File: src/rtl/rom_line_fetcher.sv
// Refills one instruction-cache line from a word-wide backing ROM over a req/ack handshake.
// Optional ack watchdog enabled by defining ROM_FETCH_TIMEOUT_EN.
module rom_line_fetcher #(
   parameter int unsigned WORD_ADR_SIZE  = 3,
   parameter logic [31:0] ROM_BASE       = 32'h8000_0000,
   parameter int unsigned ROM_WORDS      = 16384,
   parameter int unsigned MEM_AW         = 14,
   parameter int unsigned TIMEOUT_CYCLES = 255
) (
   input  logic              clk,
   input  logic              reset_n,
   input  logic              rom_re,
   input  logic [31:0]       rom_addr,
   output logic [31:0]       rom_out [0:(1<<WORD_ADR_SIZE)-1],
   output logic              rom_oe,
   output logic              mem_req,
   output logic [MEM_AW-1:0] mem_addr,
   input  logic              mem_ack,
   input  logic [31:0]       mem_rdata,
   output logic              busy,
   output logic              fetch_err
);

   localparam int unsigned          LINE_WORDS = 1 << WORD_ADR_SIZE;
   localparam logic [31:0]          NOP_WORD   = 32'h0000_0013;
   localparam logic [32:0]          ROM_LO     = {1'b0, ROM_BASE};
   localparam logic [32:0]          ROM_HI     = ROM_LO + 33'(4 * ROM_WORDS);
   localparam logic [WORD_ADR_SIZE-1:0] LAST_CNT = WORD_ADR_SIZE'(LINE_WORDS - 1);

   typedef enum logic [1:0] {
      S_IDLE,
      S_FILL,
      S_DONE,
      S_COOL
   } state_t;

   state_t                   state_q, state_d;
   logic [WORD_ADR_SIZE-1:0] cnt_q, cnt_d;
   logic [WORD_ADR_SIZE-1:0] cnt_nxt;
   logic                     mem_req_q, mem_req_d;
   logic [MEM_AW-1:0]        mem_addr_q, mem_addr_d;
   logic [31:0]              rom_out_q [0:LINE_WORDS-1];

   logic                     wr_en;
   logic [31:0]              wr_data;
   logic                     fill_nop;
   logic                     advance;

   logic [31:0]              line_base;
   logic [31:0]              line_offset;
   logic                     in_range;
   logic [MEM_AW-1:0]        line_idx;
   logic                     unused_bits;

   // Line base and its word index inside the backing ROM.
   assign line_base   = {rom_addr[31:WORD_ADR_SIZE+2], {(WORD_ADR_SIZE+2){1'b0}}};
   assign line_offset = line_base - ROM_BASE;
   assign line_idx    = line_offset[MEM_AW+1:2];
   assign in_range    = ({1'b0, line_base} >= ROM_LO) && ({1'b0, line_base} < ROM_HI);
   assign cnt_nxt     = cnt_q + 1'b1;
   assign unused_bits = ^{rom_addr[WORD_ADR_SIZE+1:0], line_offset};

`ifdef ROM_FETCH_TIMEOUT_EN
   localparam int unsigned      TMO_W     = $clog2(TIMEOUT_CYCLES + 1);
   localparam logic [TMO_W-1:0] TMO_LIMIT = TMO_W'(TIMEOUT_CYCLES - 1);

   logic [TMO_W-1:0] tmo_q, tmo_d;
   logic             fetch_err_q, fetch_err_d;
`endif

   always_comb begin
      state_d    = state_q;
      cnt_d      = cnt_q;
      mem_req_d  = mem_req_q;
      mem_addr_d = mem_addr_q;
      wr_en      = 1'b0;
      wr_data    = mem_rdata;
      fill_nop   = 1'b0;
      advance    = 1'b0;
`ifdef ROM_FETCH_TIMEOUT_EN
      tmo_d       = tmo_q;
      fetch_err_d = fetch_err_q;
`endif
      case (state_q)
         S_IDLE: begin
            if (rom_re) begin
               cnt_d = '0;
`ifdef ROM_FETCH_TIMEOUT_EN
               tmo_d = '0;
`endif
               if (in_range) begin
                  state_d    = S_FILL;
                  mem_req_d  = 1'b1;
                  mem_addr_d = line_idx;
               end else begin
                  fill_nop = 1'b1;
                  state_d  = S_DONE;
               end
            end
         end
         S_FILL: begin
            if (mem_req_q && mem_ack) begin
               wr_en   = 1'b1;
               advance = 1'b1;
`ifdef ROM_FETCH_TIMEOUT_EN
               tmo_d   = '0;
            end else if (!mem_req_q) begin
               // One idle request cycle after a watchdog expiry.
               mem_req_d = 1'b1;
            end else if (tmo_q == TMO_LIMIT) begin
               wr_en       = 1'b1;
               wr_data     = NOP_WORD;
               fetch_err_d = 1'b1;
               mem_req_d   = 1'b0;
               tmo_d       = '0;
               advance     = 1'b1;
            end else begin
               tmo_d = tmo_q + 1'b1;
`endif
            end
            if (advance) begin
               if (cnt_q == LAST_CNT) begin
                  mem_req_d = 1'b0;
                  state_d   = S_DONE;
               end else begin
                  cnt_d      = cnt_nxt;
                  // Only the in-line word bits step; the line index is never carried into.
                  mem_addr_d = {mem_addr_q[MEM_AW-1:WORD_ADR_SIZE], cnt_nxt};
               end
            end
         end
         S_DONE:  state_d = S_COOL;
         S_COOL:  state_d = S_IDLE;
         default: state_d = S_IDLE;
      endcase
   end

   always_ff @(posedge clk or negedge reset_n) begin
      if (!reset_n) begin
         state_q    <= S_IDLE;
         cnt_q      <= '0;
         mem_req_q  <= 1'b0;
         mem_addr_q <= '0;
      end else begin
         state_q    <= state_d;
         cnt_q      <= cnt_d;
         mem_req_q  <= mem_req_d;
         mem_addr_q <= mem_addr_d;
      end
   end

   genvar gi;
   generate
      for (gi = 0; gi < LINE_WORDS; gi++) begin : g_word
         always_ff @(posedge clk or negedge reset_n) begin
            if (!reset_n) begin
               rom_out_q[gi] <= '0;
            end else if (fill_nop) begin
               rom_out_q[gi] <= NOP_WORD;
            end else if (wr_en && (cnt_q == WORD_ADR_SIZE'(gi))) begin
               rom_out_q[gi] <= wr_data;
            end
         end
         assign rom_out[gi] = rom_out_q[gi];
      end
   endgenerate

`ifdef ROM_FETCH_TIMEOUT_EN
   always_ff @(posedge clk or negedge reset_n) begin
      if (!reset_n) begin
         tmo_q       <= '0;
         fetch_err_q <= 1'b0;
      end else begin
         tmo_q       <= tmo_d;
         fetch_err_q <= fetch_err_d;
      end
   end
   assign fetch_err = fetch_err_q;
`else
   assign fetch_err = 1'b0;
`endif

   assign rom_oe   = (state_q == S_DONE);
   assign mem_req  = mem_req_q;
   assign mem_addr = mem_addr_q;
   assign busy     = (state_q != S_IDLE);

endmodule

File: config.mk
export PLATFORM = asap7
export DESIGN_NAME = rom_line_fetcher
export DESIGN_NICKNAME = d
export VERILOG_FILES = /design/src/rtl/rom_line_fetcher.sv
export SDC_FILE = /design/constraint.sdc
export NUM_CORES = 1
export LEC_CHECK = 0
export ABC_AREA = 0
export BUFFER_PORTS_ARGS = -buffer_cell BUFx2_ASAP7_75t_R
export CAP_MARGIN = 25
export CORE_MARGIN = 1.2
export CORE_UTILIZATION = 40
export CORNER = TC
export DETAILED_ROUTE_END_ITERATION = 6
export HOLD_SLACK_MARGIN = 12.0
export PLACE_DENSITY = 0.73
export SETUP_SLACK_MARGIN = 5.0
export SYNTH_ARGS = -nofsm -noshare
export SYNTH_HDL_FRONTEND = slang
export SYNTH_SLANG_ARGS = --single-unit
File: constraint.sdc
# times in ps, capacitances in fF
create_clock -name clk -period 380 [get_ports clk]
set_clock_uncertainty 20 [all_clocks]
set_input_delay 57 -clock clk [delete_from_list [all_inputs] [get_ports clk]]
set_output_delay 57 -clock clk [all_outputs]
set_load 2 [all_outputs]
Word level (Yosys, flattened, before mapping)
Cells that the tools add are included.
- bits of input ports: 68
- logic and storage cells: 101
- register bits: 276
- equal/unequal tests: 15
- magnitude comparators: 2
- reductions and logical operators: 27
- bitwise gates (word level): 1
- multiplexer cells: 41
- add/sub/neg operators: 2
- operators with widths (operator ; count):
    32-bit 2-to-1 mux ; 16
    32-bit >= comparator, second input constant ; 1
    32-bit < comparator, second input constant ; 1
    14-bit 2-to-1 mux ; 2
    14-bit one-hot mux with 2 select lines ; 1
    2-bit nonzero test ; 10
    16-bit by 1-bit subtractor with 16-bit output, second input constant ; 1
    3-bit 2-to-1 mux ; 5
    3-bit == test, second input constant ; 4
    1-bit logical AND ; 10
    1-bit 2-to-1 mux ; 10
    2-bit inequality test, second input constant ; 5
    5-bit AND reduction ; 2
    2-bit 2-to-1 mux ; 4
    2-bit one-hot mux with 4 select lines ; 1
    4-bit AND reduction ; 2
    3-bit by 2-bit == test with 1-bit output, second input constant ; 2
    3-bit one-hot mux with 2 select lines ; 1
    2-bit == test, second input constant ; 2
    3-bit by 1-bit adder with 3-bit output, second input constant ; 1
    3-bit by 1-bit == test with 1-bit output, second input constant ; 1
    3-bit logical NOT ; 1
    3-bit AND reduction ; 1
    2-bit by 1-bit == test with 1-bit output, second input constant ; 1
    other kinds (3) ; 3

Depth between registers and ports, before layout
Gate-level depths: netlist of the first run.
- depth after elaboration: 6
- mapped depth: 8
- mapped depth without buffers: 4

Worst setup path after synthesis of the first run
No wires, ideal clock.
- path type: flip-flop to flip-flop
- start: register state_q[1]
- end: register rom_out_q, in the netlist rom_out[124]
- stages on the path, launching flop included: 8
- required time: 351.5 ps
- slack: 61.5 ps
- clock period less this slack: 318.5 ps
- arrival time: 290.0 ps
- setup time: 8.5 ps
- path through: DFFASRHQNx1 -> INVx2 -> OR5x1 -> BUFx3 -> BUFx3 -> BUFx2 -> OR3x1 -> OA211x2
- longest elaborated chain between the ends: 4
- RTL lines (item ; line ; text):
    from (decl) ; 37 ; state_t state_q, state_d;
    from (signal assigned) ; 145 ; state_q <= state_d;
    2-bit by 1-bit == test with 1-bit output ; 84 ; case (state_q)
    1-bit 2-to-1 mux ; 84 ;
    1-bit logical AND ; 160 ; end else if (wr_en && (cnt_q == WORD_ADR_SIZE'(gi))) begin
    2-bit nonzero test (no source line) ; n/a ;
    to (signal, indexed assignment) ; 161 ; rom_out_q[gi] <= wr_data;
    to (decl) ; 42 ; logic [31:0] rom_out_q [0:LINE_WORDS-1];
Parallel ways exist; a longest one is shown, timed or not.
A chain may end at the register's enable or synchronous reset.

Worst setup path after layout of the first run
- start: register state_q[0]
- end: register rom_out_q, in the netlist rom_out[247]
The elaborated chain is that of the path after synthesis.

==> key figures, run 1 <==
Run status
  • Status: completed

Detailed routing
  • Via count: 15,600
  • Wire length per cell: 2.62 µm
  • Via/cell ratio: 7.37
  • DRT Pass-1 Iters: 4
  • Final antenna-violating net count: 0
  • 1st-iter DRT viols: 457
  • Routed WL: 5.54 mm
  • DRC viols: 0

Power and ir drop
  • Pwr dens: 5970 nW/µm²
  • Pleak: 205 nW
  • Final Power: approximately 0.0014 W
  • Peak supply drop: 4970 µV

Yosys
  • Synth area leaders: DFFASRHQNx1 55%, OA211x2 14%, INVx1 6.4%
  • Synth warnings: 1
  • Sequential area share after synthesis: between 50 and 60%
  • Synth area leader: DFFASRHQNx1
  • Post-synth top area share: 54.9%
  • Synth unique cells: 27
  • Syn_area_per_cell: 0.146 µm²
  • Cells after Synth: roughly 1,300
  • Mapped cell area: 190 µm²
  • Yosys reg bits: 276

STA
  • Final slew viol count: 0
  • Worst slew pin tran: ~290 ps
  • Final setup vio count: 0
  • Slew HR: 9.53%
  • FMAX: 2760 MHz
  • Final Hold Viols: 0
  • Crit share post-route: 95.3%
  • RSZ-0062 raised after global routing: false
  • Final hold slack: roughly 13 ps
  • Tmin final: roughly 360 ps
  • Setup TNS: 0 ps

Job
  • Max cap viols: 0

Die
  • Initial core utilization: 40.5%
  • Die area: 587 µm²
  • Die Wd: between 20 and 25 µm
  • Die Y: between 20 and 25 µm
  • I/O Pins: 342
  • Core Box Area: ~470 µm²
  • Cell Rows: 80

GRT
  • Largest net degree at the start of global routing: 97
  • First-pass GRT wire length: a little over 8 mm
  • Global route total overflow: 0
  • GRT Total Usage: approximately 11%
  • Vias in the first global route: 13,800

Layout
  • Post-route cell area: 240 µm²
  • Utilization after layout: 51.0%
  • Final #Nets: 2,010
  • Synth-to-Final Area Change: 25.9%
  • N_diodes: 0
  • Fraction of layout cells with a size suffix above 1: between 30% and 40%

Worst setup path
  • Crit Path Class: reg2reg
  • Setup crit end kind: flip-flop
  • Critical R2R Capture: rom_out[247]
  • Worst R2R Start: state_q[0]
  • Maximum fanout along the worst path: 50
  • Flop-to-flop setup slack: 18 ps
  • Worst Setup SP: state_q[0]
  • FF-to-FF path depth: 6
  • CP endpoint: rom_out[247]
  • Setup crit start kind: flip-flop
  • Worst EP required: approximately 440 ps
  • Worst Path Arrival: 417 ps

Clock tree
  • Post-CTS setup buffers: 0
  • Clock H-tree levels: 1
  • Root Driver: BUFx8
  • Clock buffer depth: 3
  • Clock Sinks: 276
  • Cts bufs inserted: 17
  • Worst-path clk slew: 19 ps
  • CTS tree: done
  • Worst skew pair latency: 86 ps

Placement
  • # port buffers: 335
  • Final HPWL from detailed placement: 3.77 mm
  • GP Congestion: approximately 0.55
  • Post-Place Cell Area: 227 µm²

Min path
  • HP Class: in2reg
## layer usage
layer / part of all wire, % / vias to the layer above / routed length, µm / track usage, %
M1: - / 5346 / - / -
M2: 33 / 8512 / 1860 / 26.2
M3: 48 / 1488 / 2660 / 22.1
M4: 15 / 206 / 840 / 3.39
M5: 3.2 / 0 / 180 / 2.12
M6: 0 / 0 / 0 / 0
M7: 0 / - / 0 / 0
## flip-flops by register name (all words and copies together) (netlist names)
name,cells
cnt_q,3
mem_addr,14
mem_req,1
rom_out,256
state_q,2
## through the flow
stage | setup slack, ps | instances
finish | 18.0 | 2111
global route | 7.29 | 2111
CTS | 21.1 | 2105
detailed placement | 28.5 | 2008
global placement | 28.2 | 2008
floorplan | 61.5 | 1576
## how the worst min path moves through the flow
stage / startpoint / end / slack, ps / cells after the start
detailed placement: mem_addr[0] / mem_addr[0] / 52 / 2
CTS: mem_rdata[12] / rom_out[236] / 12 / 3
finish: mem_rdata[27] / rom_out[219] / 13 / 3
floorplan: reset_n / cnt_q[0] / 16 / 0
global placement: mem_addr[0] / mem_addr[0] / 52 / 2
global route: mem_rdata[27] / rom_out[27] / 12 / 3
## Yosys cell counts
| library cell | number |
|---|---|
| AND2x2 | 5 |
| AND3x1 | 13 |
| AND4x1 | 1 |
| AND5x1 | 2 |
| AO21x1 | 128 |
| AO221x1 | 1 |
| AO22x1 | 1 |
| AO32x1 | 1 |
| AOI21x1 | 12 |
| BUFx2 | 88 |
| BUFx3 | 12 |
| BUFx6f | 19 |
| DFFASRHQNx1 | 276 |
| INVx1 | 279 |
| INVx2 | 1 |
| NAND2x1 | 44 |
| NOR2x1 | 6 |
| NOR3x1 | 2 |
| OA211x2 | 233 |
| OA21x2 | 30 |
| OAI21x1 | 12 |
| OR2x2 | 3 |
| OR3x1 | 112 |
| OR4x1 | 13 |
| OR5x1 | 5 |
| TIEHIx1 | 1 |
| TIELOx1 | 1 |
## what timing repair did
item / CTS / global route
hold endpoints to repair: 270 / 11
setup endpoints to repair: 0 / 0
hold buffers: 69 / 6
## critical path, cell delays in order, from the launching register on
cell         delay [ps]
DFFASRHQNx1          74
INVx1                30
AND5x1               61
BUFx6f               39
NAND2x1              21
BUFx3                40
OA211x2              42
## cells in the final DEF (no fill, tap or decap), drive strengths merged, types with 5 or more instances in the layout
cell / Yosys / routed
AND2: 5 / 5
AOI21: 12 / 12
NAND2: 44 / 44
INV: 280 / 284
TIEHI: 1 / 276
NOR2: 6 / 6
OA21: 30 / 30
AO21: 128 / 128
OAI21: 12 / 12
OA211: 233 / 233
DFFASRHQN: 276 / 276
OR4: 13 / 13
OR5: 5 / 5
AND3: 13 / 13
OR3: 112 / 112
BUF: 119 / 490
## cell type report
cell class	count	area (µm²)
fill	2299	230
sequential	276	105
multi-input combinational	624	63.2
timing repair buffer	466	36.0
inverter	280	12.3
tie	277	12.1
clock buffer	24	6.36
tap	160	4.67
clock inverter	4	0.437
## power breakdown
group          switching [W]  internal [W]  total, W
combinational       0.000175     0.0000786  0.000254
sequential        0.00000596      0.000500  0.000506
clock               0.000315      0.000357  0.000672
total               0.000496      0.000935   0.00143
## cells by family (layout without fill, tap and decap cells)
kind of cell           after synthesis  in the layout  synth area share [%]
AOI/OAI and AO/OA                  418            418                  23.4
and+or+nand+nor                    206            206                  9.75
buffers and inverters              399            774                  11.8
other                                2            277                0.0459
DFF                                276            276                  54.9
(Power assumes the default switching activity.)
==> run 2: changes to the inputs <==
- BUFFER_PORTS_ARGS: -buffer_cell BUFx2_ASAP7_75t_R -> -buffer_cell BUFx4_ASAP7_75t_R
==> run 2 against run 1 <==
Final area grew 4.1%; sequential share of layout area shrank 1.7 points; clock power shrank 6.8%; sequential cell count is the same; utilization grew 2.1 points; worst hold slack gained 3.0 ps; critical path type unchanged; global-route usage grew 0.20 points.
==> key figures, run 2 (synthesis results as in run 1) <==
GRT
  • Global route total overflow: 0 (unchanged)
  • First-pass GRT wire length: 8.34 mm (was 8.20 mm)
  • Vias in the first global route: 14,000 (was 13,800)
  • Largest net degree at the start of global routing: 73 (was 97)
  • GRT Total Usage: 11.2% (was 11.0%)

Min path
  • HP Class: in2reg (unchanged)
  • Hold Crit Start: rom_addr[5] (was mem_rdata[27])
  • Worst Hold Path Cells: 4 (was 3)
  • Hold worst-path end: mem_addr[3] (was rom_out[219])

Layout
  • Most frequent cells in the layout: 334 x BUFx4, 279 x INVx1, 276 x DFFASRHQNx1, 276 x TIEHIx1, 233 x OA211x2 (was 408 x BUFx2, 279 x INVx1, 276 x DFFASRHQNx1, 276 x TIEHIx1, 233 x OA211x2)
  • Post-route cell area: 249 µm² (was 240 µm²)
  • Synth-to-Final Area Change: 31.0% (was 25.9%)
  • Max reg flops: 256 (unchanged)
  • Post-route insts no fill: 2,122 (was 2,111)
  • Fraction of layout cells with a size suffix above 1: 39.6% (was 39.3%)
  • Commonest non-fill, non-tap cell in the layout: BUFx4 (was BUFx2)
  • # fillers: 2,358 (was 2,299)
  • Utilization after layout: 53.1% (was 51.0%)
  • Final #Nets: 2,021 (was 2,010)
  • N_diodes: 0 (unchanged)

Die
  • Die area: 587 µm² (unchanged)
  • Core Box Area: 470 µm² (unchanged)
  • Die Y: 24.2 µm (unchanged)
  • I/O Pins: 342 (unchanged)
  • Die Wd: 24.2 µm (unchanged)
  • Initial core utilization: 40.5% (unchanged)
  • Cell Rows: 80 (unchanged)

Placement
  • # port buffers: 335 (unchanged)
  • Post-Place Cell Area: 237 µm² (was 227 µm²)
  • Placed Cells: 2,011 (was 2,008)
  • GP Congestion: 0.548 (was 0.551)
  • Final HPWL from detailed placement: 3.81 mm (was 3.77 mm)

Detailed routing
  • 1st-iter DRT viols: 423 (was 457)
  • DR WL M3: 2.71 mm (was 2.66 mm)
  • M4 wire len: 800 µm (was 840 µm)
  • M2 wire length: 1.92 mm (was 1.86 mm)
  • Wire length per cell: 2.64 µm (was 2.62 µm)
  • Via/cell ratio: 7.40 (was 7.37)
  • Max Used Layer: M5 (unchanged)
  • DRT Pass-1 Iters: 4 (unchanged)
  • DRC viols: 0 (unchanged)
  • Final antenna-violating net count: 0 (unchanged)
  • Via count: 15,700 (was 15,600)
  • Routed WL: 5.61 mm (was 5.54 mm)

Clock tree
  • Root Driver: BUFx8 (unchanged)
  • Clock buffer depth: 3 (unchanged)
  • Worst-path clk slew: 18 ps (was 19 ps)
  • Worst skew pair latency: 88 ps (was 86 ps)
  • Clock Sinks: 276 (unchanged)
  • Cts repair resizes: 0
  • Post-CTS setup buffers: 0 (unchanged)
  • CTS tree: done (unchanged)
  • Clock H-tree levels: 1 (unchanged)
  • Cts bufs inserted: 17 (unchanged)
  • Hold bufs inserted after CTS: 78 (was 69)

Worst setup path
  • Worst Path Arrival: 414 ps (was 417 ps)
  • CP Buf/Inv Count: 2 (was 3)
  • Worst R2R Start: state_q[0] (unchanged)
  • Setup crit start kind: flip-flop (unchanged)
  • Crit Path Class: reg2reg (unchanged)
  • Worst EP required: 425 ps (was 435 ps)
  • Critical R2R Capture: rom_out[154] (was rom_out[247])
  • Delay-heaviest family, CP: buffers and inverters (unchanged)
  • Flop-to-flop setup slack: 11 ps (was 18 ps)
  • CP max-delay cell: AND5x1 (was DFFASRHQNx1)
  • Setup crit end kind: flip-flop (unchanged)
  • Crit-path cells: INVx1 > AND5x1 > BUFx10 > AO21x1 > OA211x2 (was INVx1 > AND5x1 > BUFx6f > NAND2x1 > BUFx3 > OA211x2)
  • Worst path max stage delay: 72 ps (was 74 ps)
  • Maximum fanout along the worst path: 69 (was 50)
  • FF-to-FF path depth: 5 (was 6)

STA
  • Final Hold Viols: 0 (unchanged)
  • Slew HR: 37.3% (was 9.53%)
  • Final setup vio count: 0 (unchanged)
  • RSZ-0062 raised after global routing: false (unchanged)
  • Crit share post-route: 97.0% (was 95.3%)
  • Tmin final: 369 ps (was 362 ps)
  • Final slew viol count: 0 (unchanged)
  • Worst slew pin tran: 201 ps (was 290 ps)
  • Setup TNS: 0 ps (unchanged)
  • FMAX: 2710 MHz (was 2760 MHz)

Run status
  • Status: completed (unchanged)

Power and ir drop
  • Pleak: 234 nW (was 205 nW)
  • Pwr dens: 5620 nW/µm² (was 5970 nW/µm²)
  • Peak supply drop: 4290 µV (was 4970 µV)

Job
  • Max cap viols: 0 (unchanged)
## run 2: changes by cell type in the layout (fill, tap and decap cells not counted), sizes merged
cell / delta
BUF: +10
INV: +1
## run 2: how the worst max path moves through the flow
stage                    start            to  slack (ps)  cells past startpoint
finish              state_q[0]  rom_out[154]          11                      5
global route        state_q[0]  rom_out[154]           8                      5
CTS                 state_q[0]  rom_out[188]          24                      6
detailed placement  state_q[0]  rom_out[166]          31                      6
global placement    state_q[0]  rom_out[163]          37                      6
floorplan           state_q[1]  rom_out[124]          61                      7
## run 2: stage by stage
step	setup slack [ps]	hold WS [ps]	power, W
global placement	36.9	50.0	0.000766
detailed placement	31.1	50.5	0.000769
CTS	24.0	12.3	0.00140
finish	11.3	15.8	0.00140
global route	7.97	12.2	0.00144
floorplan	61.5	15.8	0.000715
## run 2: power breakdown
group / internal, W / switching (W)
combinational: 0.0000944 / 0.000176
sequential: 0.000500 / 0.00000633
clock: 0.000313 / 0.000313
## run 2: area by class of cell
class                   count  area, µm²  share of cell area [%]
multi-input cells         624       63.2                    25.3
flip-flops and latches    276        105                    41.9
well taps                 160       4.67                    1.87
inverters                 280       12.3                    4.92
repair buffers            477       46.4                    18.6
clock buffers              23       5.58                    2.24
tie cells                 277       12.1                    4.86
clock inverters             5      0.583                   0.234
## run 2: worst register-to-register path, stage delays in order, from the launching register on
cell and delay, ps:
DFFASRHQNx1 72, INVx1 29, AND5x1 73, BUFx10 48
AO21x1 78, OA211x2 27
## run 2: per-layer routing
layer / up-vias / global-route usage (%)
M1: 5368 / -
M7: - / 0
M5: 0 / 2.07
M6: 0 / 0
M3: 1460 / 22.5
M4: 193 / 3.55
M2: 8685 / 26.6
==> run 3: changes to the inputs <==
--- a/config.mk
+++ b/config.mk
@@ -10,3 +10,2 @@
 export CAP_MARGIN = 25
-export CORE_MARGIN = 1.2
 export CORE_UTILIZATION = 40
@@ -16,3 +15,3 @@
 export PLACE_DENSITY = 0.73
-export SETUP_SLACK_MARGIN = 5.0
+export SETUP_SLACK_MARGIN = 2.0
 export SYNTH_ARGS = -nofsm -noshare
==> constraint.sdc (replaced) <==
# times in ps, capacitances in fF
create_clock -name clk -period 380 [get_ports clk]
set_clock_uncertainty 20 [all_clocks]
set_input_delay 38 -clock clk [delete_from_list [all_inputs] [get_ports clk]]
set_output_delay 38 -clock clk [all_outputs]
set_load 2 [all_outputs]
==> run 3 against run 2 <==
Critical path type unchanged; clock-buffer cell count is 1 lower; wire length hardly changed; worst hold slack worse by 1.3 ps; sequential power hardly changed; the run now ends with setup timing unresolved; via count is 1.0% higher; utilization is 0.39 points higher; maximum frequency is 14% lower.
==> key figures, run 3 (synthesis results as in run 1) <==
Layout
  • Most frequent cells in the layout: 334 x BUFx4, 279 x INVx1, 276 x DFFASRHQNx1, 276 x TIEHIx1, 233 x OA211x2 (unchanged)
  • Max reg flops: 256 (unchanged)
  • Fraction of layout cells with a size suffix above 1: 40.1% (was 39.6%)
  • # fillers: 2,353 (was 2,358)
  • Final #Nets: 2,032 (was 2,021)
  • Commonest non-fill, non-tap cell in the layout: BUFx4 (unchanged)
  • Synth-to-Final Area Change: 32.0% (was 31.0%)
  • N_diodes: 0 (unchanged)

Die
  • I/O Pins: 342 (unchanged)
  • Die Y: 23.8 µm (was 24.2 µm)
  • Initial core utilization: 40.5% (unchanged)
  • Die area: 567 µm² (was 587 µm²)
  • Die Wd: 23.8 µm (was 24.2 µm)
  • Cell Rows: 80 (unchanged)
  • Core Box Area: 470 µm² (unchanged)

Clock tree
  • CTS tree: done (unchanged)
  • Post-CTS setup buffers: 0 (unchanged)
  • Clock buffer depth: 3 (unchanged)
  • Cts bufs inserted: 16 (was 17)
  • Worst skew pair latency: 87 ps (was 88 ps)
  • Worst-path clk slew: 19 ps (was 18 ps)
  • Clock H-tree levels: 1 (unchanged)
  • Clock Sinks: 276 (unchanged)
  • Root Driver: BUFx8 (unchanged)

STA
  • RSZ-0062 raised after global routing: false (unchanged)
  • Final Hold Viols: 0 (unchanged)
  • Final slew viol count: 0 (unchanged)
  • Worst slew pin tran: 274 ps (was 201 ps)
  • Slew HR: 14.5% (was 37.3%)
  • FMAX: 2320 MHz (was 2710 MHz)
  • Setup WS post-layout: -51.1 ps (was 11.3 ps)
  • Final setup vio count: 91 (was 0)
  • Tmin final: 431 ps (was 369 ps)
  • Crit share post-route: 113% (was 97.0%)
  • Final hold slack: 14.5 ps (was 15.8 ps)

Worst setup path
  • Maximum fanout along the worst path: 134 (was 69)
  • Crit Path Class: reg2reg (unchanged)
  • Setup crit end kind: flip-flop (unchanged)
  • Worst Path Arrival: 485 ps (was 414 ps)
  • Setup crit start kind: flip-flop (unchanged)
  • Worst EP required: 434 ps (was 425 ps)
  • FF-to-FF path depth: 4 (was 5)
  • Critical R2R Capture: rom_out[18] (was rom_out[154])
  • Worst R2R Start: state_q[1] (was state_q[0])
  • Flop-to-flop setup slack: -51 ps (was 11 ps)

Job
  • Max cap viols: 0 (unchanged)

Power and ir drop
  • Pwr dens: 5680 nW/µm² (was 5620 nW/µm²)
  • Pleak: 235 nW (was 234 nW)
  • Peak supply drop: 4480 µV (was 4290 µV)

Detailed routing
  • DRC viols: 0 (unchanged)
  • Wire length per cell: 2.63 µm (was 2.64 µm)
  • Via count: 15,900 (was 15,700)
  • Routed WL: 5.60 mm (was 5.61 mm)
  • DRT Pass-1 Iters: 4 (unchanged)
  • Via/cell ratio: 7.43 (was 7.40)
  • Final antenna-violating net count: 0 (unchanged)
  • 1st-iter DRT viols: 382 (was 423)

GRT
  • GRT Total Usage: 11.6% (was 11.2%)
  • First-pass GRT wire length: 8.28 mm (was 8.34 mm)
  • Vias in the first global route: 14,000 (about the same)
  • Largest net degree at the start of global routing: 135 (was 73)
  • Global route total overflow: 0 (unchanged)

Run status
  • Status: complete, but fails checks (was completed)
  • Failing checks: setup timing

Placement
  • Final HPWL from detailed placement: 3.64 mm (was 3.81 mm)
  • # port buffers: 335 (unchanged)
  • GP Congestion: 0.562 (was 0.548)
  • Pre-CTS setup slack: 28.7 ps (was 31.1 ps)

Min path
  • HP Class: in2async (was in2reg)
==> run 3: cell types whose count changed in the layout (fill, tap and decap cells not counted), sizes merged <==
| cell | previous run | this run |
|---|---|---|
| BUF | 500 | 511 |
| CKINVDC | 0 | 1 |
==> run 3: cell type report <==
| type | count | area, µm² | share of cell area, % |
|---|---|---|---|
| Clock buffer | 22 | 5.95 | 2.37 |
| Clock inverter | 6 | 0.846 | 0.337 |
| Inverter | 280 | 12.3 | 4.88 |
| Multi-Input combinational cell | 624 | 63.4 | 25.2 |
| Sequential cell | 276 | 105 | 41.6 |
| Tap cell | 160 | 4.67 | 1.86 |
| Tie cell | 277 | 12.1 | 4.82 |
| Timing Repair Buffer | 489 | 47.4 | 18.9 |
==> run 3: worst max path at each step <==
stage	from	end	slack, ps	cells past startpoint
after detailed placement	state_q[0]	rom_out[127]	29	6
after global placement	state_q[0]	rom_out[109]	32	6
after global routing	state_q[0]	rom_out[86]	4	5
after floorplan	state_q[1]	rom_out[124]	61	7
final	state_q[1]	rom_out[18]	-51	4
after CTS	state_q[1]	rom_out[127]	22	6
==> run 3: per-stage QoR <==
| step | std cells | total power (W) | setup TNS [ps] | cell area (µm²) | utilization (%) |
|---|---|---|---|---|---|
| 6_report | 2134 | 0.00143 | -2841 | 251 | 53.5 |
| 4_1_cts | 2134 | 0.00143 | 0 | 251 | 53.4 |
| 3_3_place_gp | 1997 | 0.000756 | 0 | 236 | 50.3 |
| 2_1_floorplan | 1576 | 0.000715 | 0 | 202 | - |
| 3_5_place_dp | 1997 | 0.000758 | 0 | 236 | 50.3 |
| 5_1_grt | 2134 | 0.00147 | 0 | 251 | 53.5 |
==> run 3: power by group <==
group          leakage [nW]  switching, W  internal [W]
clock                  10.0      0.000315      0.000338
sequential             40.4    0.00000779      0.000499
combinational           185      0.000174     0.0000930
total                   235      0.000497      0.000931
==> run 3: what timing repair did <==
item	CTS	global route
hold buffers	109	0
endpoints found under the setup margin	0	159
endpoints found under the hold margin	369	0
==> run 3: metal layers <==
layer,vias to the layer above,global-route usage (%),share of wire [%],routed length [µm]
M1,5391,-,-,-
M3,1520,23.5,48,2690
M7,-,0,0,0
M5,0,2.64,4.0,222
M2,8751,27.4,33,1870
M6,0,0,0,0
M4,204,3.41,15,824
==> run 3: critical path, cell delays in order, from the launching register on <==
cell,delay (ps)
DFFASRHQNx1,86
AND3x2,57
OAI21x1,28
BUFx24,37
OA211x2,105
